Note: the PDK is modified. The flow below ran on ASAP7 with modified .lib files, in which the cells' delays, pin capacitances and power were randomly rescaled. The results are therefore not those of the original ASAP7. The other PDK files (.lef, .gds, wire RC) are unchanged.

File: config.mk
export PLATFORM = asap7
export DESIGN_NAME = cp0_intr
export DESIGN_NICKNAME = d
export VERILOG_FILES = /design/src/rtl/cp0_intr.sv
export SDC_FILE = /design/constraint.sdc
export NUM_CORES = 1
export LEC_CHECK = 0
export BUFFER_PORTS_ARGS = -buffer_cell BUFx4_ASAP7_75t_R
export CAP_MARGIN = 0
export CORE_UTILIZATION = 51
export CORNER = WC
export CTS_CLUSTER_SIZE = 25
export DETAILED_ROUTE_END_ITERATION = 10
export PLACE_DENSITY = 0.9
export SKIP_CTS_REPAIR_TIMING = 1
export SLEW_MARGIN = 10
export SYNTH_ARGS = -nofsm -noshare
export SYNTH_HDL_FRONTEND = slang
export SYNTH_SLANG_ARGS = --single-unit
export WC_NLDM_LIB_FILES = /design/modified/asap7sc7p5t_AO_RVT_SS_nldm_211120.lib /design/modified/asap7sc7p5t_INVBUF_RVT_SS_nldm_220122.lib /design/modified/asap7sc7p5t_OA_RVT_SS_nldm_211120.lib /design/modified/asap7sc7p5t_SIMPLE_RVT_SS_nldm_211120.lib /design/modified/asap7sc7p5t_SEQ_RVT_SS_nldm_220123.lib
File: constraint.sdc
# times in ps, capacitances in fF
create_clock -name clk -period 450 [get_ports clk]
set_input_delay 67.5 -clock clk [delete_from_list [all_inputs] [get_ports clk]]
set_output_delay 67.5 -clock clk [all_outputs]
set_load 1 [all_outputs]
File: src/rtl/cp0_intr.sv
// rtl/cp0_intr.sv - MIPS coprocessor-0 registers, timer and interrupt trap sequencer
module cp0_intr #(
    parameter logic [31:0] HANDLER_ADDR = 32'hC000_0180
) (
    input  logic        clk,
    input  logic        reset_n,
    input  logic        stall,
    input  logic        mtc0,
    input  logic        mfc0,
    input  logic        eret,
    input  logic [4:0]  cp0_addr,
    input  logic [31:0] cp0_wdata,
    input  logic [31:0] pc_e,
    input  logic        uart_rx_valid,
    input  logic        uart_tx_ready,
    output logic [31:0] cp0_rdata,
    output logic        trap,
    output logic [31:0] trap_pc,
    output logic [31:0] epc
);

    localparam logic [1:0] RUN     = 2'd0;
    localparam logic [1:0] TRAP    = 2'd1;
    localparam logic [1:0] HANDLER = 2'd2;

    localparam logic [4:0] ADDR_COUNT   = 5'd9;
    localparam logic [4:0] ADDR_COMPARE = 5'd11;
    localparam logic [4:0] ADDR_STATUS  = 5'd12;
    localparam logic [4:0] ADDR_CAUSE   = 5'd13;
    localparam logic [4:0] ADDR_EPC     = 5'd14;

    logic [1:0]  state;
    logic [31:0] count;
    logic [31:0] compare;
    logic [31:0] epcReg;
    logic [7:0]  statusIm;
    logic        statusIe;
    logic        ip7;

    logic [7:0]  ipVec;
    logic        pending;
    logic        takeTrap;
    logic        eretTake;
    logic        wrEn;
    logic        wrCount;
    logic        wrCompare;
    logic        wrStatus;
    logic        wrEpc;
    logic        timerMatch;
    logic [31:0] rdata;

    // IP bits 15:8 of Cause: IP7 timer, IP3 tx ready, IP2 rx valid
    assign ipVec    = {ip7, 3'b000, uart_tx_ready, uart_rx_valid, 2'b00};
    assign pending  = statusIe & (|(ipVec & statusIm));
    assign takeTrap = (state == RUN) & pending & ~stall & ~eret;
    assign eretTake = (state == HANDLER) & eret & ~stall;

    // The instruction in E is flushed when a trap is decided or in flight,
    // so its mtc0 must not commit
    assign wrEn      = mtc0 & ~stall & (state != TRAP) & ~takeTrap;
    assign wrCount   = wrEn & (cp0_addr == ADDR_COUNT);
    assign wrCompare = wrEn & (cp0_addr == ADDR_COMPARE);
    assign wrStatus  = wrEn & (cp0_addr == ADDR_STATUS);
    assign wrEpc     = wrEn & (cp0_addr == ADDR_EPC);

    // A software write to either timer register masks that cycle's compare
    assign timerMatch = (count == compare) & ~wrCount & ~wrCompare;

    // Trap sequencer: RUN -> TRAP (one cycle) -> HANDLER -> RUN on eret
    always_ff @(posedge clk) begin
        if (!reset_n) begin
            state <= RUN;
        end else begin
            case (state)
                RUN:     if (takeTrap) state <= TRAP;
                TRAP:    state <= HANDLER;
                HANDLER: if (eretTake) state <= RUN;
                default: state <= RUN;
            endcase
        end
    end

    // Free-running Count; a write replaces the increment
    always_ff @(posedge clk) begin
        if (!reset_n) begin
            count <= '0;
        end else if (wrCount) begin
            count <= cp0_wdata;
        end else begin
            count <= count + 32'd1;
        end
    end

    // Compare register
    always_ff @(posedge clk) begin
        if (!reset_n) begin
            compare <= '0;
        end else if (wrCompare) begin
            compare <= cp0_wdata;
        end
    end

    // Sticky timer interrupt, cleared by writing Compare
    always_ff @(posedge clk) begin
        if (!reset_n) begin
            ip7 <= 1'b0;
        end else if (wrCompare) begin
            ip7 <= 1'b0;
        end else if (timerMatch) begin
            ip7 <= 1'b1;
        end
    end

    // Status IM/IE; trap entry clears IE, eret sets it and wins over a write
    always_ff @(posedge clk) begin
        if (!reset_n) begin
            statusIm <= '0;
            statusIe <= 1'b0;
        end else begin
            if (wrStatus) begin
                statusIm <= cp0_wdata[15:8];
                statusIe <= cp0_wdata[0];
            end
            if (state == TRAP) begin
                statusIe <= 1'b0;
            end else if (eretTake) begin
                statusIe <= 1'b1;
            end
        end
    end

    // EPC captures the restart PC of the instruction flushed by the trap
    always_ff @(posedge clk) begin
        if (!reset_n) begin
            epcReg <= '0;
        end else if (state == TRAP) begin
            epcReg <= pc_e;
        end else if (wrEpc) begin
            epcReg <= cp0_wdata;
        end
    end

    // Same-cycle mfc0 read mux; Count returns its pre-increment value
    always_comb begin
        rdata = '0;
        if (mfc0) begin
            case (cp0_addr)
                ADDR_COUNT:   rdata = count;
                ADDR_COMPARE: rdata = compare;
                ADDR_STATUS:  rdata = {16'h0000, statusIm, 7'b0000000, statusIe};
                ADDR_CAUSE:   rdata = {16'h0000, ipVec, 8'h00};
                ADDR_EPC:     rdata = epcReg;
                default:      rdata = '0;
            endcase
        end
    end

    assign cp0_rdata = rdata;
    assign trap      = (state == TRAP);
    assign trap_pc   = HANDLER_ADDR;
    assign epc       = epcReg;

endmodule

File: asap7_excerpts/config.mk
# From asap7/config.mk (excerpt)
# A value set with ?= is a default, which the design's own settings replace.
export DONT_USE_CELLS          = *x1p*_ASAP7* *xp*_ASAP7*
export DONT_USE_CELLS          += SDF* ICG*
export IO_PLACER_H             ?= M4
export IO_PLACER_V             ?= M5
export PLACE_DENSITY ?= 0.60
export MIN_ROUTING_LAYER       ?= M2
export MIN_CLK_ROUTING_LAYER   ?= M4
export MAX_ROUTING_LAYER       ?= M7
File: asap7_excerpts/tech.lef
# From asap7/lef/asap7_tech_1x_201209.lef (excerpt)
LAYER M1
  TYPE ROUTING ;
  DIRECTION VERTICAL ;
  PITCH 0.036 ;
  WIDTH 0.018 ;
END M1
LAYER M2
  TYPE ROUTING ;
  DIRECTION HORIZONTAL ;
  WIDTH 0.018 ;
  PITCH 0.045 0.036 ;
END M2
LAYER M3
  TYPE ROUTING ;
  DIRECTION VERTICAL ;
  PITCH 0.036 ;
  WIDTH 0.018 ;
END M3
LAYER M4
  TYPE ROUTING ;
  DIRECTION HORIZONTAL ;
  PITCH 0.048 ;
  WIDTH 0.024 ;
END M4
LAYER M5
  TYPE ROUTING ;
  DIRECTION VERTICAL ;
  PITCH 0.048 ;
  WIDTH 0.024 ;
END M5
LAYER M6
  TYPE ROUTING ;
  DIRECTION HORIZONTAL ;
  PITCH 0.064 ;
  WIDTH 0.032 ;
END M6
LAYER M7
  TYPE ROUTING ;
  DIRECTION VERTICAL ;
  PITCH 0.064 ;
  WIDTH 0.032 ;
  TYPE ROUTING ;
  DIRECTION VERTICAL ;
END M7
# From asap7/lef/asap7sc7p5t_28_R_1x_220121a.lef (excerpt)
SITE asap7sc7p5t
  CLASS CORE ;
  SIZE 0.054 BY 0.270 ;
END asap7sc7p5t
File: asap7_excerpts/setRC.tcl
# From asap7/setRC.tcl (excerpt)
# kohm/um and fF/um, for estimates until the routed wires are extracted.
set_layer_rc -layer M2 -resistance 4.62311E-02 -capacitance 1.84542E-01
set_layer_rc -layer M3 -resistance 3.63251E-02 -capacitance 1.53955E-01
set_layer_rc -layer M4 -resistance 2.03083E-02 -capacitance 1.89434E-01
set_layer_rc -layer M5 -resistance 1.93005E-02 -capacitance 1.71593E-01
set_layer_rc -layer M6 -resistance 1.18619E-02 -capacitance 1.76146E-01
set_layer_rc -layer M7 -resistance 1.25311E-02 -capacitance 1.47030E-01
set_wire_rc -signal -resistance 3.23151E-02 -capacitance 1.73323E-01
set_wire_rc -clock -resistance 5.13971E-02 -capacitance 1.44549E-01
File: asap7_excerpts/modified/cells.lib
/* Modified .lib (not the original ASAP7 values) */
/* An excerpt, not the whole library; the values are the modified ones that the flow read. Cells:
   for some kinds of gate, the type with the most total area after synthesis (run 1). Some cells of
   the worst setup path after layout (run 1) are included. Delay tables are given for some arcs of
   that path, cut to the rows and columns near its slews and loads. Where several tables fit an
   arc's edges, the slowest sets its delay; tables that set no delay on this path are left out.
   Further tables are examples, with their first few index points only. Units and nominal
   conditions, the same in each file, are given once. Other cells, attributes and tables are
   omitted. */
/* /design/modified/asap7sc7p5t_AO_RVT_SS_nldm_211120.lib (modified) */
library (asap7sc7p5t_AO_RVT_SS_nldm_211120) {
  delay_model : table_lookup;
  capacitive_load_unit (1,ff);
  leakage_power_unit : "1pW";
  time_unit : "1ps";
  voltage_unit : "1V";
  nom_voltage : 0.63;
  lu_table_template (delay_template_7x7_x1) {
    variable_1 : input_net_transition;
    variable_2 : total_output_net_capacitance;
  }
  cell (AO21x1_ASAP7_75t_R) {
    area : 0.08748;
    leakage_power () {
      value : 1707.26;
    }
    pin (Y) {
      direction : output;
      function : "(A1 * A2) + (B)";
      timing () {
        related_pin : "A1";
        timing_sense : positive_unate;
        timing_type : combinational;
        cell_rise (delay_template_7x7_x1) {
          index_1 ("5, 10");
          index_2 ("0.72, 1.44");
          values ( \
            "23.5492, 28.5603", \
            "24.7543, 29.7684" \
          );
        }
      }
    }
    pin (A1) {
      direction : input;
      capacitance : 0.473346;
    }
    pin (A2) {
      direction : input;
      capacitance : 0.485992;
    }
    pin (B) {
      direction : input;
      capacitance : 0.48681;
    }
  }
}
/* /design/modified/asap7sc7p5t_INVBUF_RVT_SS_nldm_220122.lib (modified) */
library (asap7sc7p5t_INVBUF_RVT_SS_nldm_211120) {
  lu_table_template (delay_template_7x7_x1) {
    variable_1 : input_net_transition;
    variable_2 : total_output_net_capacitance;
  }
  power_lut_template (power_template_7x7_x1) {
    variable_1 : input_transition_time;
    variable_2 : total_output_net_capacitance;
  }
  cell (BUFx2_ASAP7_75t_R) {
    area : 0.0729;
    leakage_power () {
      value : 1565.3;
    }
    pin (Y) {
      direction : output;
      function : "A";
      internal_power () {
        related_pin : "A";
        rise_power (power_template_7x7_x1) {
          index_1 ("5, 10, 20");
          index_2 ("1.44, 2.88, 5.76");
          values ( \
            "0.102701, 0.107378, 0.111039", \
            "0.101281, 0.105802, 0.109502", \
            "0.098157, 0.101988, 0.105894" \
          );
        }
      }
    }
    pin (A) {
      direction : input;
      capacitance : 0.440655;
    }
  }
  cell (BUFx4_ASAP7_75t_R) {
    area : 0.10206;
    pin (Y) {
      direction : output;
      function : "A";
      timing () {
        related_pin : "A";
        timing_sense : positive_unate;
        timing_type : combinational;
        cell_rise (delay_template_7x7_x1) {
          index_1 ("5, 10, 20");
          index_2 ("2.88, 5.76");
          values ( \
            "31.8372, 37.4993", \
            "33.4809, 39.1735", \
            "36.9341, 42.6134" \
          );
        }
      }
    }
    pin (A) {
      direction : input;
      capacitance : 0.444905;
    }
  }
  cell (BUFx6f_ASAP7_75t_R) {
    area : 0.1458;
    pin (Y) {
      direction : output;
      function : "A";
      timing () {
        related_pin : "A";
        timing_sense : positive_unate;
        timing_type : combinational;
        cell_fall (delay_template_7x7_x1) {
          index_1 ("20, 40");
          index_2 ("23.04, 46.08");
          values ( \
            "45.4416, 63.5373", \
            "51.9381, 70.0295" \
          );
        }
      }
    }
    pin (A) {
      direction : input;
      capacitance : 0.973739;
    }
  }
  cell (INVx1_ASAP7_75t_R) {
    area : 0.04374;
    leakage_power () {
      value : 544.512;
    }
    pin (Y) {
      direction : output;
      function : "!A";
      timing () {
        related_pin : "A";
        timing_sense : negative_unate;
        timing_type : combinational;
        cell_rise (delay_template_7x7_x1) {
          index_1 ("5, 10, 20");
          index_2 ("0.72, 1.44, 2.88");
          values ( \
            "6.35906, 9.35891, 15.2824", \
            "7.49152, 10.5121, 16.4423", \
            "9.7344, 12.8184, 18.762" \
          );
        }
      }
    }
    pin (A) {
      direction : input;
      capacitance : 0.682944;
    }
  }
}
/* /design/modified/asap7sc7p5t_OA_RVT_SS_nldm_211120.lib (modified) */
library (asap7sc7p5t_OA_RVT_SS_nldm_211120) {
  lu_table_template (delay_template_7x7_x1) {
    variable_1 : input_net_transition;
    variable_2 : total_output_net_capacitance;
  }
  power_lut_template (power_template_7x7_x1) {
    variable_1 : input_transition_time;
    variable_2 : total_output_net_capacitance;
  }
  cell (OA211x2_ASAP7_75t_R) {
    area : 0.11664;
    leakage_power () {
      value : 1414.17;
    }
    pin (Y) {
      direction : output;
      function : "(A1 * B * C) + (A2 * B * C)";
      internal_power () {
        related_pin : "C";
        when : "(!A1 * A2 * B)";
        rise_power (power_template_7x7_x1) {
          index_1 ("5, 10");
          index_2 ("1.44, 2.88, 5.76");
          values ( \
            "0.0995008, 0.102108, 0.105816", \
            "0.0990329, 0.101648, 0.10539" \
          );
        }
      }
    }
    pin (A1) {
      direction : input;
      capacitance : 0.38464;
    }
    pin (A2) {
      direction : input;
      capacitance : 0.409193;
    }
    pin (B) {
      direction : input;
      capacitance : 0.310201;
    }
    pin (C) {
      direction : input;
      capacitance : 0.318883;
    }
  }
  cell (OA222x2_ASAP7_75t_R) {
    area : 0.17496;
    pin (Y) {
      direction : output;
      function : "(A1 * B1 * C1) + (A1 * B1 * C2) + (A1 * B2 * C1) + (A1 * B2 * C2) + (A2 * B1 * C1) + (A2 * B1 * C2) + (A2 * B2 * C1) + (A2 * B2 * C2)";
      timing () {
        related_pin : "B1";
        timing_sense : positive_unate;
        timing_type : combinational;
        when : "(!A1 * A2 * !B2 * !C1 * C2)";
        cell_fall (delay_template_7x7_x1) {
          index_1 ("80, 160");
          index_2 ("1.44, 2.88");
          values ( \
            "64.1296, 69.9559", \
            "80.5147, 86.8511" \
          );
        }
      }
    }
    pin (A1) {
      direction : input;
      capacitance : 0.465543;
    }
    pin (A2) {
      direction : input;
      capacitance : 0.428068;
    }
    pin (B1) {
      direction : input;
      capacitance : 0.427521;
    }
    pin (B2) {
      direction : input;
      capacitance : 0.390698;
    }
    pin (C1) {
      direction : input;
      capacitance : 0.430462;
    }
    pin (C2) {
      direction : input;
      capacitance : 0.404896;
    }
  }
}
/* /design/modified/asap7sc7p5t_SIMPLE_RVT_SS_nldm_211120.lib (modified) */
library (asap7sc7p5t_SIMPLE_RVT_SS_nldm_211120) {
  lu_table_template (delay_template_7x7_x1) {
    variable_1 : input_net_transition;
    variable_2 : total_output_net_capacitance;
  }
  cell (AND3x1_ASAP7_75t_R) {
    area : 0.08748;
    leakage_power () {
      value : 1447.49;
    }
    pin (Y) {
      direction : output;
      function : "(A * B * C)";
      timing () {
        related_pin : "A";
        timing_sense : positive_unate;
        timing_type : combinational;
        cell_rise (delay_template_7x7_x1) {
          index_1 ("5, 10, 20");
          index_2 ("0.72, 1.44, 2.88");
          values ( \
            "18.1233, 21.4202, 27.1398", \
            "18.8074, 22.0848, 27.8208", \
            "20.3755, 23.6626, 29.3945" \
          );
        }
      }
    }
    pin (A) {
      direction : input;
      capacitance : 0.614508;
    }
    pin (B) {
      direction : input;
      capacitance : 0.572469;
    }
    pin (C) {
      direction : input;
      capacitance : 0.571584;
    }
  }
  cell (NAND2x1_ASAP7_75t_R) {
    area : 0.08748;
    leakage_power () {
      value : 795.522;
    }
    pin (Y) {
      direction : output;
      function : "(!A) + (!B)";
      timing () {
        related_pin : "B";
        timing_sense : negative_unate;
        timing_type : combinational;
        cell_fall (delay_template_7x7_x1) {
          index_1 ("20, 40, 80");
          index_2 ("1.44, 2.88");
          values ( \
            "10.9124, 14.9138", \
            "14.2761, 19.2728", \
            "18.5654, 25.4749" \
          );
        }
      }
    }
    pin (A) {
      direction : input;
      capacitance : 0.860156;
    }
    pin (B) {
      direction : input;
      capacitance : 0.859733;
    }
  }
  cell (NOR2x1_ASAP7_75t_R) {
    area : 0.08748;
    leakage_power () {
      value : 1325.48;
    }
    pin (Y) {
      direction : output;
      function : "(!A * !B)";
      timing () {
        related_pin : "B";
        timing_sense : negative_unate;
        timing_type : combinational;
        cell_rise (delay_template_7x7_x1) {
          index_1 ("10, 20, 40");
          index_2 ("0.72, 1.44");
          values ( \
            "9.85179, 13.3314", \
            "12.0551, 15.5104", \
            "14.96, 19.6092" \
          );
        }
      }
    }
    pin (A) {
      direction : input;
      capacitance : 0.808576;
    }
    pin (B) {
      direction : input;
      capacitance : 0.821862;
    }
  }
  cell (OR3x1_ASAP7_75t_R) {
    area : 0.08748;
    leakage_power () {
      value : 757.096;
    }
    pin (Y) {
      direction : output;
      function : "(A) + (B) + (C)";
    }
    pin (A) {
      direction : input;
      capacitance : 0.669998;
    }
    pin (B) {
      direction : input;
      capacitance : 0.623302;
    }
    pin (C) {
      direction : input;
      capacitance : 0.623937;
    }
  }
  cell (OR4x1_ASAP7_75t_R) {
    area : 0.10206;
    pin (Y) {
      direction : output;
      function : "(A) + (B) + (C) + (D)";
      timing () {
        related_pin : "D";
        timing_sense : positive_unate;
        timing_type : combinational;
        cell_fall (delay_template_7x7_x1) {
          index_1 ("10, 20, 40");
          index_2 ("1.44, 2.88, 5.76");
          values ( \
            "66.7886, 77.2907, 94.6833", \
            "68.6638, 79.1627, 96.5516", \
            "71.9858, 82.4765, 99.8648" \
          );
        }
      }
    }
    pin (A) {
      direction : input;
      capacitance : 0.675865;
    }
    pin (B) {
      direction : input;
      capacitance : 0.622054;
    }
    pin (C) {
      direction : input;
      capacitance : 0.617141;
    }
    pin (D) {
      direction : input;
      capacitance : 0.640434;
    }
  }
  cell (TIEHIx1_ASAP7_75t_R) {
    area : 0.04374;
    leakage_power () {
      value : 0.756108;
    }
    pin (H) {
      direction : output;
      function : "1";
    }
  }
  cell (XNOR2x2_ASAP7_75t_R) {
    area : 0.16038;
    leakage_power () {
      value : 4132.75;
    }
    pin (Y) {
      direction : output;
      function : "(A * B) + (!A * !B)";
      timing () {
        related_pin : "A";
        timing_sense : positive_unate;
        timing_type : combinational;
        when : "B";
        cell_rise (delay_template_7x7_x1) {
          index_1 ("5, 10");
          index_2 ("1.44, 2.88");
          values ( \
            "34.1595, 40.4636", \
            "35.5771, 41.8835" \
          );
        }
      }
    }
    pin (A) {
      direction : input;
      capacitance : 1.05556;
    }
    pin (B) {
      direction : input;
      capacitance : 1.00479;
    }
  }
}
/* /design/modified/asap7sc7p5t_SEQ_RVT_SS_nldm_220123.lib (modified) */
library (asap7sc7p5t_SEQ_RVT_SS_nldm_220123) {
  lu_table_template (delay_template_7x7) {
    variable_1 : input_net_transition;
    variable_2 : total_output_net_capacitance;
  }
  power_lut_template (passive_power_template_7x1) {
    variable_1 : input_transition_time;
  }
  cell (DFFHQNx1_ASAP7_75t_R) {
    area : 0.2916;
    leakage_power () {
      value : 3557.51;
    }
    pin (QN) {
      direction : output;
      function : "IQN";
      timing () {
        related_pin : "CLK";
        timing_sense : non_unate;
        timing_type : rising_edge;
        cell_rise (delay_template_7x7) {
          index_1 ("5, 10, 20");
          index_2 ("0.72, 1.44, 2.88");
          values ( \
            "39.9582, 44.3901, 51.6471", \
            "41.0063, 45.4352, 52.6956", \
            "43.1408, 47.5668, 54.8246" \
          );
        }
      }
    }
    pin (CLK) {
      direction : input;
      capacitance : 0.379642;
      internal_power () {
        when : "(!D * !QN)";
        fall_power (passive_power_template_7x1) {
          index_1 ("5, 10, 20");
          values ( \
            "0.306885, 0.305455, 0.302669" \
          );
        }
      }
    }
    pin (D) {
      direction : input;
      capacitance : 0.446017;
    }
    ff (IQN,IQNN) {
      clocked_on : "CLK";
      next_state : "!D";
    }
  }
}
# results with the modified .lib
== Yosys cells after proc, flatten, opt, wreduce, memory -nomap -nowiden ==
Index checks and enable logic that the tools add are counted.
Storage, ports and cells
  register bits: 108
  input port bits: 77
  output and inout bits: 97
  logic and storage cells: 58
Operators by class
  add/sub/neg operators: 1
  eq/ne operators: 11
  multiplexer cells: 10
  bitwise logic cells: 22
  reduce and logical (&&, ||, !) cells: 7
Operator list (number)
  $pmux 32 s5: 1
  $mux 32: 4
  $add 32x1->32 const B: 1
  $eq 32x32->1: 1
  $eq 5x4->1 const B: 5
  $and 1x1->1: 15
  $and 8x8->8: 1
  $reduce_or 8->1: 1
  $not 1->1: 6
  $pmux 2 s3: 1
  $mux 2: 2
  $ne 2x2->1 const B: 2
  $reduce_bool 2->1: 2
  $reduce_or 2->1: 2
  $eq 2x1->1 const B: 1
  $eq 2x2->1 const B: 1
  $logic_not 2->1: 1
  $mux 1: 2
  $ne 2x1->1 const B: 1
  $reduce_and 2->1: 1

== Depth between registers and ports, before layout ==
Gate-level depths: netlist (run 1).
  depth after elaboration: 12
  depth in mapped cells: 9
  depth with buffers taken out: 6

== Worst setup path before layout (run 1) ==
No wires, ideal clock.
  kind: register to register
  from: register count[1]
  to: register count[22]
  library setup time: 4.5 ps
  data arrival time: 445.7 ps
  data required time: 445.5 ps
  setup slack: -0.2 ps
  stages on the path, launching flop included: 9
  path buffers: 3
  clock period less this slack: 450.2 ps
  cells stage by stage: DFFHQNx1 > BUFx6f > OR5x2 > OR3x1 > BUFx6f > OR4x1 > OA211x2 > AO32x1 > BUFx6f
Between the ends
  longest elaborated chain between the ends: 2
RTL lines
  from (decl): line 33  | logic [31:0] count;
  from (signal assigned): line 88  | count <= cp0_wdata;
  from (signal assigned): line 90  | count <= count + 32'd1;
  $add 32x1->32: line 90
  $mux 32: line 87  | end else if (wrCount) begin
Every way passes these cells.
A chain may end at the register's enable or synchronous reset.

== Worst setup path in the final report (run 1) ==
  from: input cp0_addr[0]
  to: output cp0_rdata[5]
Between the ends
  longest elaborated chain between the ends: 3
  elaborated cells on any way between the ends: 7
  classes of those cells: eq/ne: 5; mux: 2
RTL lines
  from (decl): line 11  | input logic [4:0] cp0_addr,
  $eq 5x4->1: line 147  | case (cp0_addr)
  $pmux 32 s5 *: line 147
  $mux 32 *: line 146  | if (mfc0) begin
  to (decl): line 16  | output logic [31:0] cp0_rdata,
Every way passes the cells marked *; elsewhere a longest branch is shown, timed or not.

== Cells and area after synthesis (run 1), for the excerpt's cell types ==
Cells by type
  DFFHQNx1: number 108, area 31.493 um^2
  BUFx2: number 198, area 14.434 um^2
  OA211x2: number 90, area 10.498 um^2
  OR3x1: number 53, area 4.636 um^2
  XNOR2x2: number 28, area 4.491 um^2
  AND3x1: number 51, area 4.461 um^2
  OA222x2: number 23, area 4.024 um^2
  AO21x1: number 38, area 3.324 um^2
  NOR2x1: number 32, area 2.799 um^2
  INVx1: number 57, area 2.493 um^2
  OR4x1: number 20, area 2.041 um^2
  NAND2x1: number 20, area 1.750 um^2
  BUFx6f: number 3, area 0.437 um^2
  TIEHIx1: number 1, area 0.044 um^2
  other types (24): number 168, area 20.456 um^2
  all cells: number 890, area 107.382 um^2

== Slew, load and delay along the final worst setup path (run 1) ==
With extracted wires. A load is pins plus wire; the timer also models wire resistance, so a delay can differ from the table's value at that load.
Start of the path
  kind: input to output
  arrival at the input port: 67.5 ps
Arc by arc
  BUFx4: arc A to Y, transitions rise to rise, wire delay to the input 0.0 ps, slew at the input 0.1 ps, fanout 6, load 4.31 fF, cell delay 32.9 ps
  NAND2x1: arc B to Y, transitions rise to fall, wire delay to the input 0.4 ps, slew at the input 24.8 ps, fanout 3, load 2.09 fF, cell delay 13.6 ps
  OR4x1: arc D to Y, transitions fall to fall, wire delay to the input 0.1 ps, slew at the input 16.9 ps, fanout 2, load 2.20 fF, cell delay 73.6 ps
  BUFx6f: arc A to Y, transitions fall to fall, wire delay to the input 0.2 ps, slew at the input 39.9 ps, fanout 39, load 30.60 fF, cell delay 49.9 ps
  OA222x2: arc B1 to Y, transitions fall to fall, wire delay to the input 18.5 ps, slew at the input 83.4 ps, fanout 1, load 0.87 fF, cell delay 62.5 ps
  NOR2x1: arc B to Y, transitions fall to rise, wire delay to the input 0.1 ps, slew at the input 18.2 ps, fanout 1, load 0.86 fF, cell delay 12.3 ps
  BUFx4: arc A to Y, transitions rise to rise, wire delay to the input 0.1 ps, slew at the input 18.2 ps, fanout 1, load 1.25 fF, cell delay 33.1 ps
At the end point
  data arrival time: 364.8 ps
  data required time: 382.5 ps
  setup slack: 17.7 ps

# results with the modified .lib
==> results.toml, run 1 <==
[timing]
relSlewSlack_pct = 35.8
rsz0062_at_grt = "false"
skew_ps = 6.47
max_freq_ghz = 2.31
finalSetupViolCount = 0
min_period_over_period_pct = 96.1
hold_viol_final = 0
fin_crit_ps = 432
worst_pin_slew_ps = 205
drv_slew = 0

[hold_path]
min_path_type = "in -> reg"

[place]
dp_hpwl_mm = 1.90
routabilityCongestion = 0.592
numPortBuffers = 141

[critical_path]
crit_arrival_ps = 365
worstPathMaxFanout = 39
required_ps = 383
worstSetupPathType = "in -> out"
cp-end-kind = "output port"
crit_path_start_kind = "primary input"

[routing]
post_drt_wl_per_cell_um = 2.55
viasPerCell = 8.34
drc = 0
ant_nets = 0
first_pass_iters = 4
routed_wl_mm = 2.60
drt-initial-drc-count = 207
vias = 8494

[synthesis]
synth_cells = 890
synthDistinctLibCells = 38
synth_ff_type = "DFFHQNx1"
synth_top_area_share_pct = 29.3
synth_commonest_cells = "198 x BUFx2, 108 x DFFHQNx1, 90 x OA211x2, 57 x INVx1, 53 x OR3x1"
syn_area_um2 = 107
synthTopCellsByArea = "DFFHQNx1 29%, BUFx2 13%, OA211x2 9.8%"
async_flop_share_pct = 0
ys_ff_latch = 108
yosysTopAreaCell = "DFFHQNx1"
yosysMostFrequentCell = "BUFx2"
synth_warnings = 1
yosysSeqAreaShare_pct = 29.3
synth_area_per_cell_um2 = 0.121

[pwr]
powerDensity_mw_per_mm2 = 2750
p_leak_nw = 1570
finalPower_mw = 0.322
ir_worst_vdd_v = 0.00151

[floorplan]
pin_count = 174
dieHeight_um = 16.5
num_rows = 53
start_util_pct = 51.9
core_area_um2 = 207
die_w_um = 16.5
die_area_um2 = 273

[global_routing]
grt_pass1_vias = 7498
grt_max_degree = 55
overflow = 0
grt_usage_pct = 11.3
grt_pass1_wl_mm = 3.90

[clocking]
cts_tree = "built"
numClockSinks = 108
cts_root_buf = "BUFx4"
cts-buffers-inserted = 9
clk_pin_slew_ps = 41
insertion_delay_ps = 93
clock_path_buffers = 2
ctsHtreeMaxLevel = 3

[outcome]
status = "finished, final reports clean"

[cells_and_area]
layout-drive-gt1-share_pct = 44.3
n_fill_cell = 1016
nets = 984
final_util_pct = 56.6
n_antenna_cell = 0
synthToLayoutAreaGrowth_pct = 9.19

[flow_run]
drv_cap = 0
[path summary, 6_finish.rpt]
| check | start | to | slack (ps) | cells past startpoint |
|---|---|---|---|---|
| max | cp0_addr[0] | cp0_rdata[5] | 18 | 7 |
| min | cp0_wdata[22] | count[22] | 28 | 2 |
| max reg2reg | count[3] | count[18] | 19 | 6 |
| min reg2reg | epc[0] | epc[0] | 66 | 1 |
[power by group]
group	internal, mW	total [mW]	switching (mW)
Combinational	0.0204	0.0464	0.0248
Sequential	0.153	0.156	0.00185
Clock	0.0518	0.120	0.0685
[metal layers]
| metal | routed length (um) | track usage [%] | vias up |
|---|---|---|---|
| M6 | 0 | 0 | 0 |
| M3 | 1190 | 21.7 | 814 |
| M1 | - | - | 3090 |
| M7 | 0 | 0 | - |
| M4 | 417 | 3.93 | 109 |
| M5 | 103 | 3.10 | 0 |
| M2 | 888 | 26.7 | 4481 |
[flip-flops by register name, indices dropped and copies added (netlist names)]
| name | cells |
|---|---|
| statusIe | 1 |
| compare | 32 |
| statusIm | 8 |
| epc | 32 |
| count | 32 |
| ip7 | 1 |
| state | 2 |
[final cells by class]
cell class / instances / area [um^2] / area share [%]
inverter: 57 / 2.49 / 2.13
sequential: 108 / 31.5 / 26.9
clock buffer: 14 / 2.00 / 1.70
timing repair buffer: 179 / 18.4 / 15.7
tap: 106 / 3.09 / 2.64
tie: 32 / 1.40 / 1.19
clock inverter: 2 / 0.175 / 0.149
multi-input combinational: 520 / 58.2 / 49.7
[cell usage in the layout, fill, tap and decap left out, drive strengths merged, types with 9 or more instances in the layout]
cell    count
BUF       193
XNOR2      28
NOR2       32
OA211      90
DFFHQN    108
INV        59
OR3        53
OA222      23
AO21       38
NAND2      20
AND3       51
OR4        20
OA21       36
OAI22      18
OR2         9
OAI21      41
TIELO      28
AND4       11
[cell families (layout without fill, tap and decap cells)]
logic type	after synthesis	count (layout)	share of synthesized area, %
AOI/OAI and AO/OA	274	274	31.1
buffers and inverters	260	252	16.4
and+or+nand+nor	211	211	17.9
DFF	108	108	29.3
xor gates and xnor gates	35	35	5.23
other	2	32	0.0815
[through the flow]
step / worst slack [ps] / std cells / hold slack, ps / TNS (ps) / area, um^2
after floorplan: -0.208 / 920 / 57.8 / -0.208 / 109
after global placement: 27.7 / 1002 / 61.9 / 0 / 115
after detailed placement: 19.1 / 1002 / 65.4 / 0 / 115
after CTS: 19.9 / 1018 / 25.5 / 0 / 117
after global routing: 11.4 / 1018 / 21.5 / 0 / 117
final: 17.7 / 1018 / 27.6 / 0 / 117
[critical path, stage by stage]
cell	delay, ps
BUFx4	33
NAND2x1	14
OR4x1	74
BUFx6f	50
OA222x2	63
NOR2x1	12
BUFx4	33
No activity file was read; power rests on OpenSTA's default activity.
==> inputs of run 2 (changes only) <==
Clock period 450 ps to 350 ps, I/O delays scaled along.
# results with the modified .lib
==> run 2 against run 1 <==
Net effect: the flow now finishes with violations (negative setup slack); count of clock-buffer cells in the layout unchanged; utilization up 6.4 points; sequential power up 28%; hold slack worse by 16 ps; die area unchanged; first-iteration DRC count up 16%; via count up 7.9%; final cell count up 9.5%; flip-flop and latch count unchanged; critical path depth down 2; routed wire length up 14%.
==> results.toml, run 2 (same netlist as run 1, synthesis figures left out) <==
[cells_and_area]
n_fill_cell = 937
n_antenna_cell = 0
nets = 1081
layout_commonest_cell = "BUFx4"
final_util_pct = 63.0
layout-drive-gt1-share_pct = 50.0
final_cell_mix = "115 x BUFx4, 108 x DFFHQNx1, 93 x BUFx3"
final_cell_area_um2 = 131
synthToLayoutAreaGrowth_pct = 21.6

[critical_path]
worstSetupPathType = "reg -> reg"
worstPathMaxFanout = 7
required_ps = 438
slowest_delay_ps = 98
crit_path_start_kind = "flip-flop"
crit_arrival_ps = 490
cpMaxStageDelayCell = "OR5x2"
cp-end-kind = "flip-flop"
worstPathCellList = "OR5x2 > OR3x2 > OR4x1 > OA211x2 > OR3x1"

[floorplan]
num_rows = 53
start_util_pct = 51.9
core_area_um2 = 207
die_w_um = 16.5
pin_count = 174
dieHeight_um = 16.5
die_area_um2 = 273

[routing]
ant_nets = 0
post_drt_wl_per_cell_um = 2.66
drc = 0
wl_m2_um = 910
wl_m4_um = 524
first_pass_iters = 4
wl_m3_mm = 1.41
drt-initial-drc-count = 241
routed_wl_mm = 2.96
viasPerCell = 8.22
vias = 9168

[timing]
hold_viol_final = 0
rsz0062_at_grt = "true"
fin_crit_ps = 402
worst_pin_slew_ps = 156
drv_slew = 0
worst_slack_ps = -51.8
relSlewSlack_pct = 51.3
max_freq_ghz = 2.49
finalSetupViolCount = 46
skew_ps = 8.99
min_period_over_period_pct = 115

[global_routing]
overflow = 0
grt_usage_pct = 11.9
grt_pass1_vias = 8067
grt_max_degree = 49
grt_pass1_wl_mm = 4.10

[flow_run]
drv_cap = 0

[place]
dp_hpwl_mm = 2.00
routabilityCongestion = 0.615
numPortBuffers = 141
placed_area_um2 = 122

[clocking]
cts_root_buf = "BUFx4"
numClockSinks = 108
clk_pin_slew_ps = 45
insertion_delay_ps = 95
clock_path_buffers = 2
cts_tree = "built"
cts-buffers-inserted = 9
ctsHtreeMaxLevel = 3

[pwr]
ir_worst_vdd_v = 0.00159
p_leak_nw = 1890
powerDensity_mw_per_mm2 = 3350

[outcome]
status = "finished, violations left"
violations = "negative setup slack"

[hold_path]
min_path_type = "in -> reg"
run 2: cell count changes in the layout (fill, tap and decap cells not counted), sizes merged:
cell	change
BUF	+97
run 2: metrics by stage:
stage | total power [mW] | hold WS (ps) | std cells | setup TNS (ps) | worst slack [ps]
2_1_floorplan | 0.249 | 57.8 | 920 | -1391 | -100
3_3_place_gp | 0.272 | 66.3 | 1071 | -2890 | -44.8
3_5_place_dp | 0.272 | 66.8 | 1071 | -2973 | -48.2
4_1_cts | 0.430 | 8.78 | 1087 | -2084 | -53.9
5_1_grt | 0.446 | 5.61 | 1115 | -1464 | -55.7
6_report | 0.437 | 11.8 | 1115 | -1209 | -51.8
run 2: worst paths after layout:
| path | end | cells past startpoint | slack, ps | startpoint |
|---|---|---|---|---|
| min reg2reg | epc[0] | 1 | 68 | epc[0] |
| max | count[31] | 5 | -52 | count[4] |
| min | count[22] | 2 | 12 | cp0_wdata[22] |
| max reg2reg | count[31] | 5 | -52 | count[4] |
run 2: where the power goes:
group / switching (mW) / internal [mW] / total (mW)
Combinational: 0.0353 / 0.0332 / 0.0701
Sequential: 0.00224 / 0.197 / 0.200
Clock: 0.0887 / 0.0784 / 0.167
Total: 0.126 / 0.309 / 0.437
run 2: metal layers:
metal / GRT usage [%] / vias to the layer above / share of wire, %
M1: - / 3284 / -
M2: 27.4 / 4824 / 31
M3: 23.7 / 933 / 48
M4: 3.58 / 127 / 18
M5: 3.10 / 0 / 3.9
M6: 0 / 0 / 0
M7: 0 / - / 0
run 2: cell type report:
cell class / instances / area [um^2] / share of cell area (%)
multi-input cells: 520 / 58.3 / 44.7
flip-flops and latches: 108 / 31.5 / 24.1
repair buffers: 276 / 31.3 / 24.0
well taps: 106 / 3.09 / 2.37
inverters: 57 / 2.52 / 1.93
clock buffers: 14 / 2.27 / 1.74
tie cells: 32 / 1.40 / 1.07
clock inverters: 2 / 0.146 / 0.112
run 2: worst max-delay path: cells and delay by family (launching register included):
family / cells / cell delay (ps)
AND/OR/NAND/NOR: 4 / 290
AO/OA/AOI/OAI: 1 / 55
flip-flops: 1 / 51
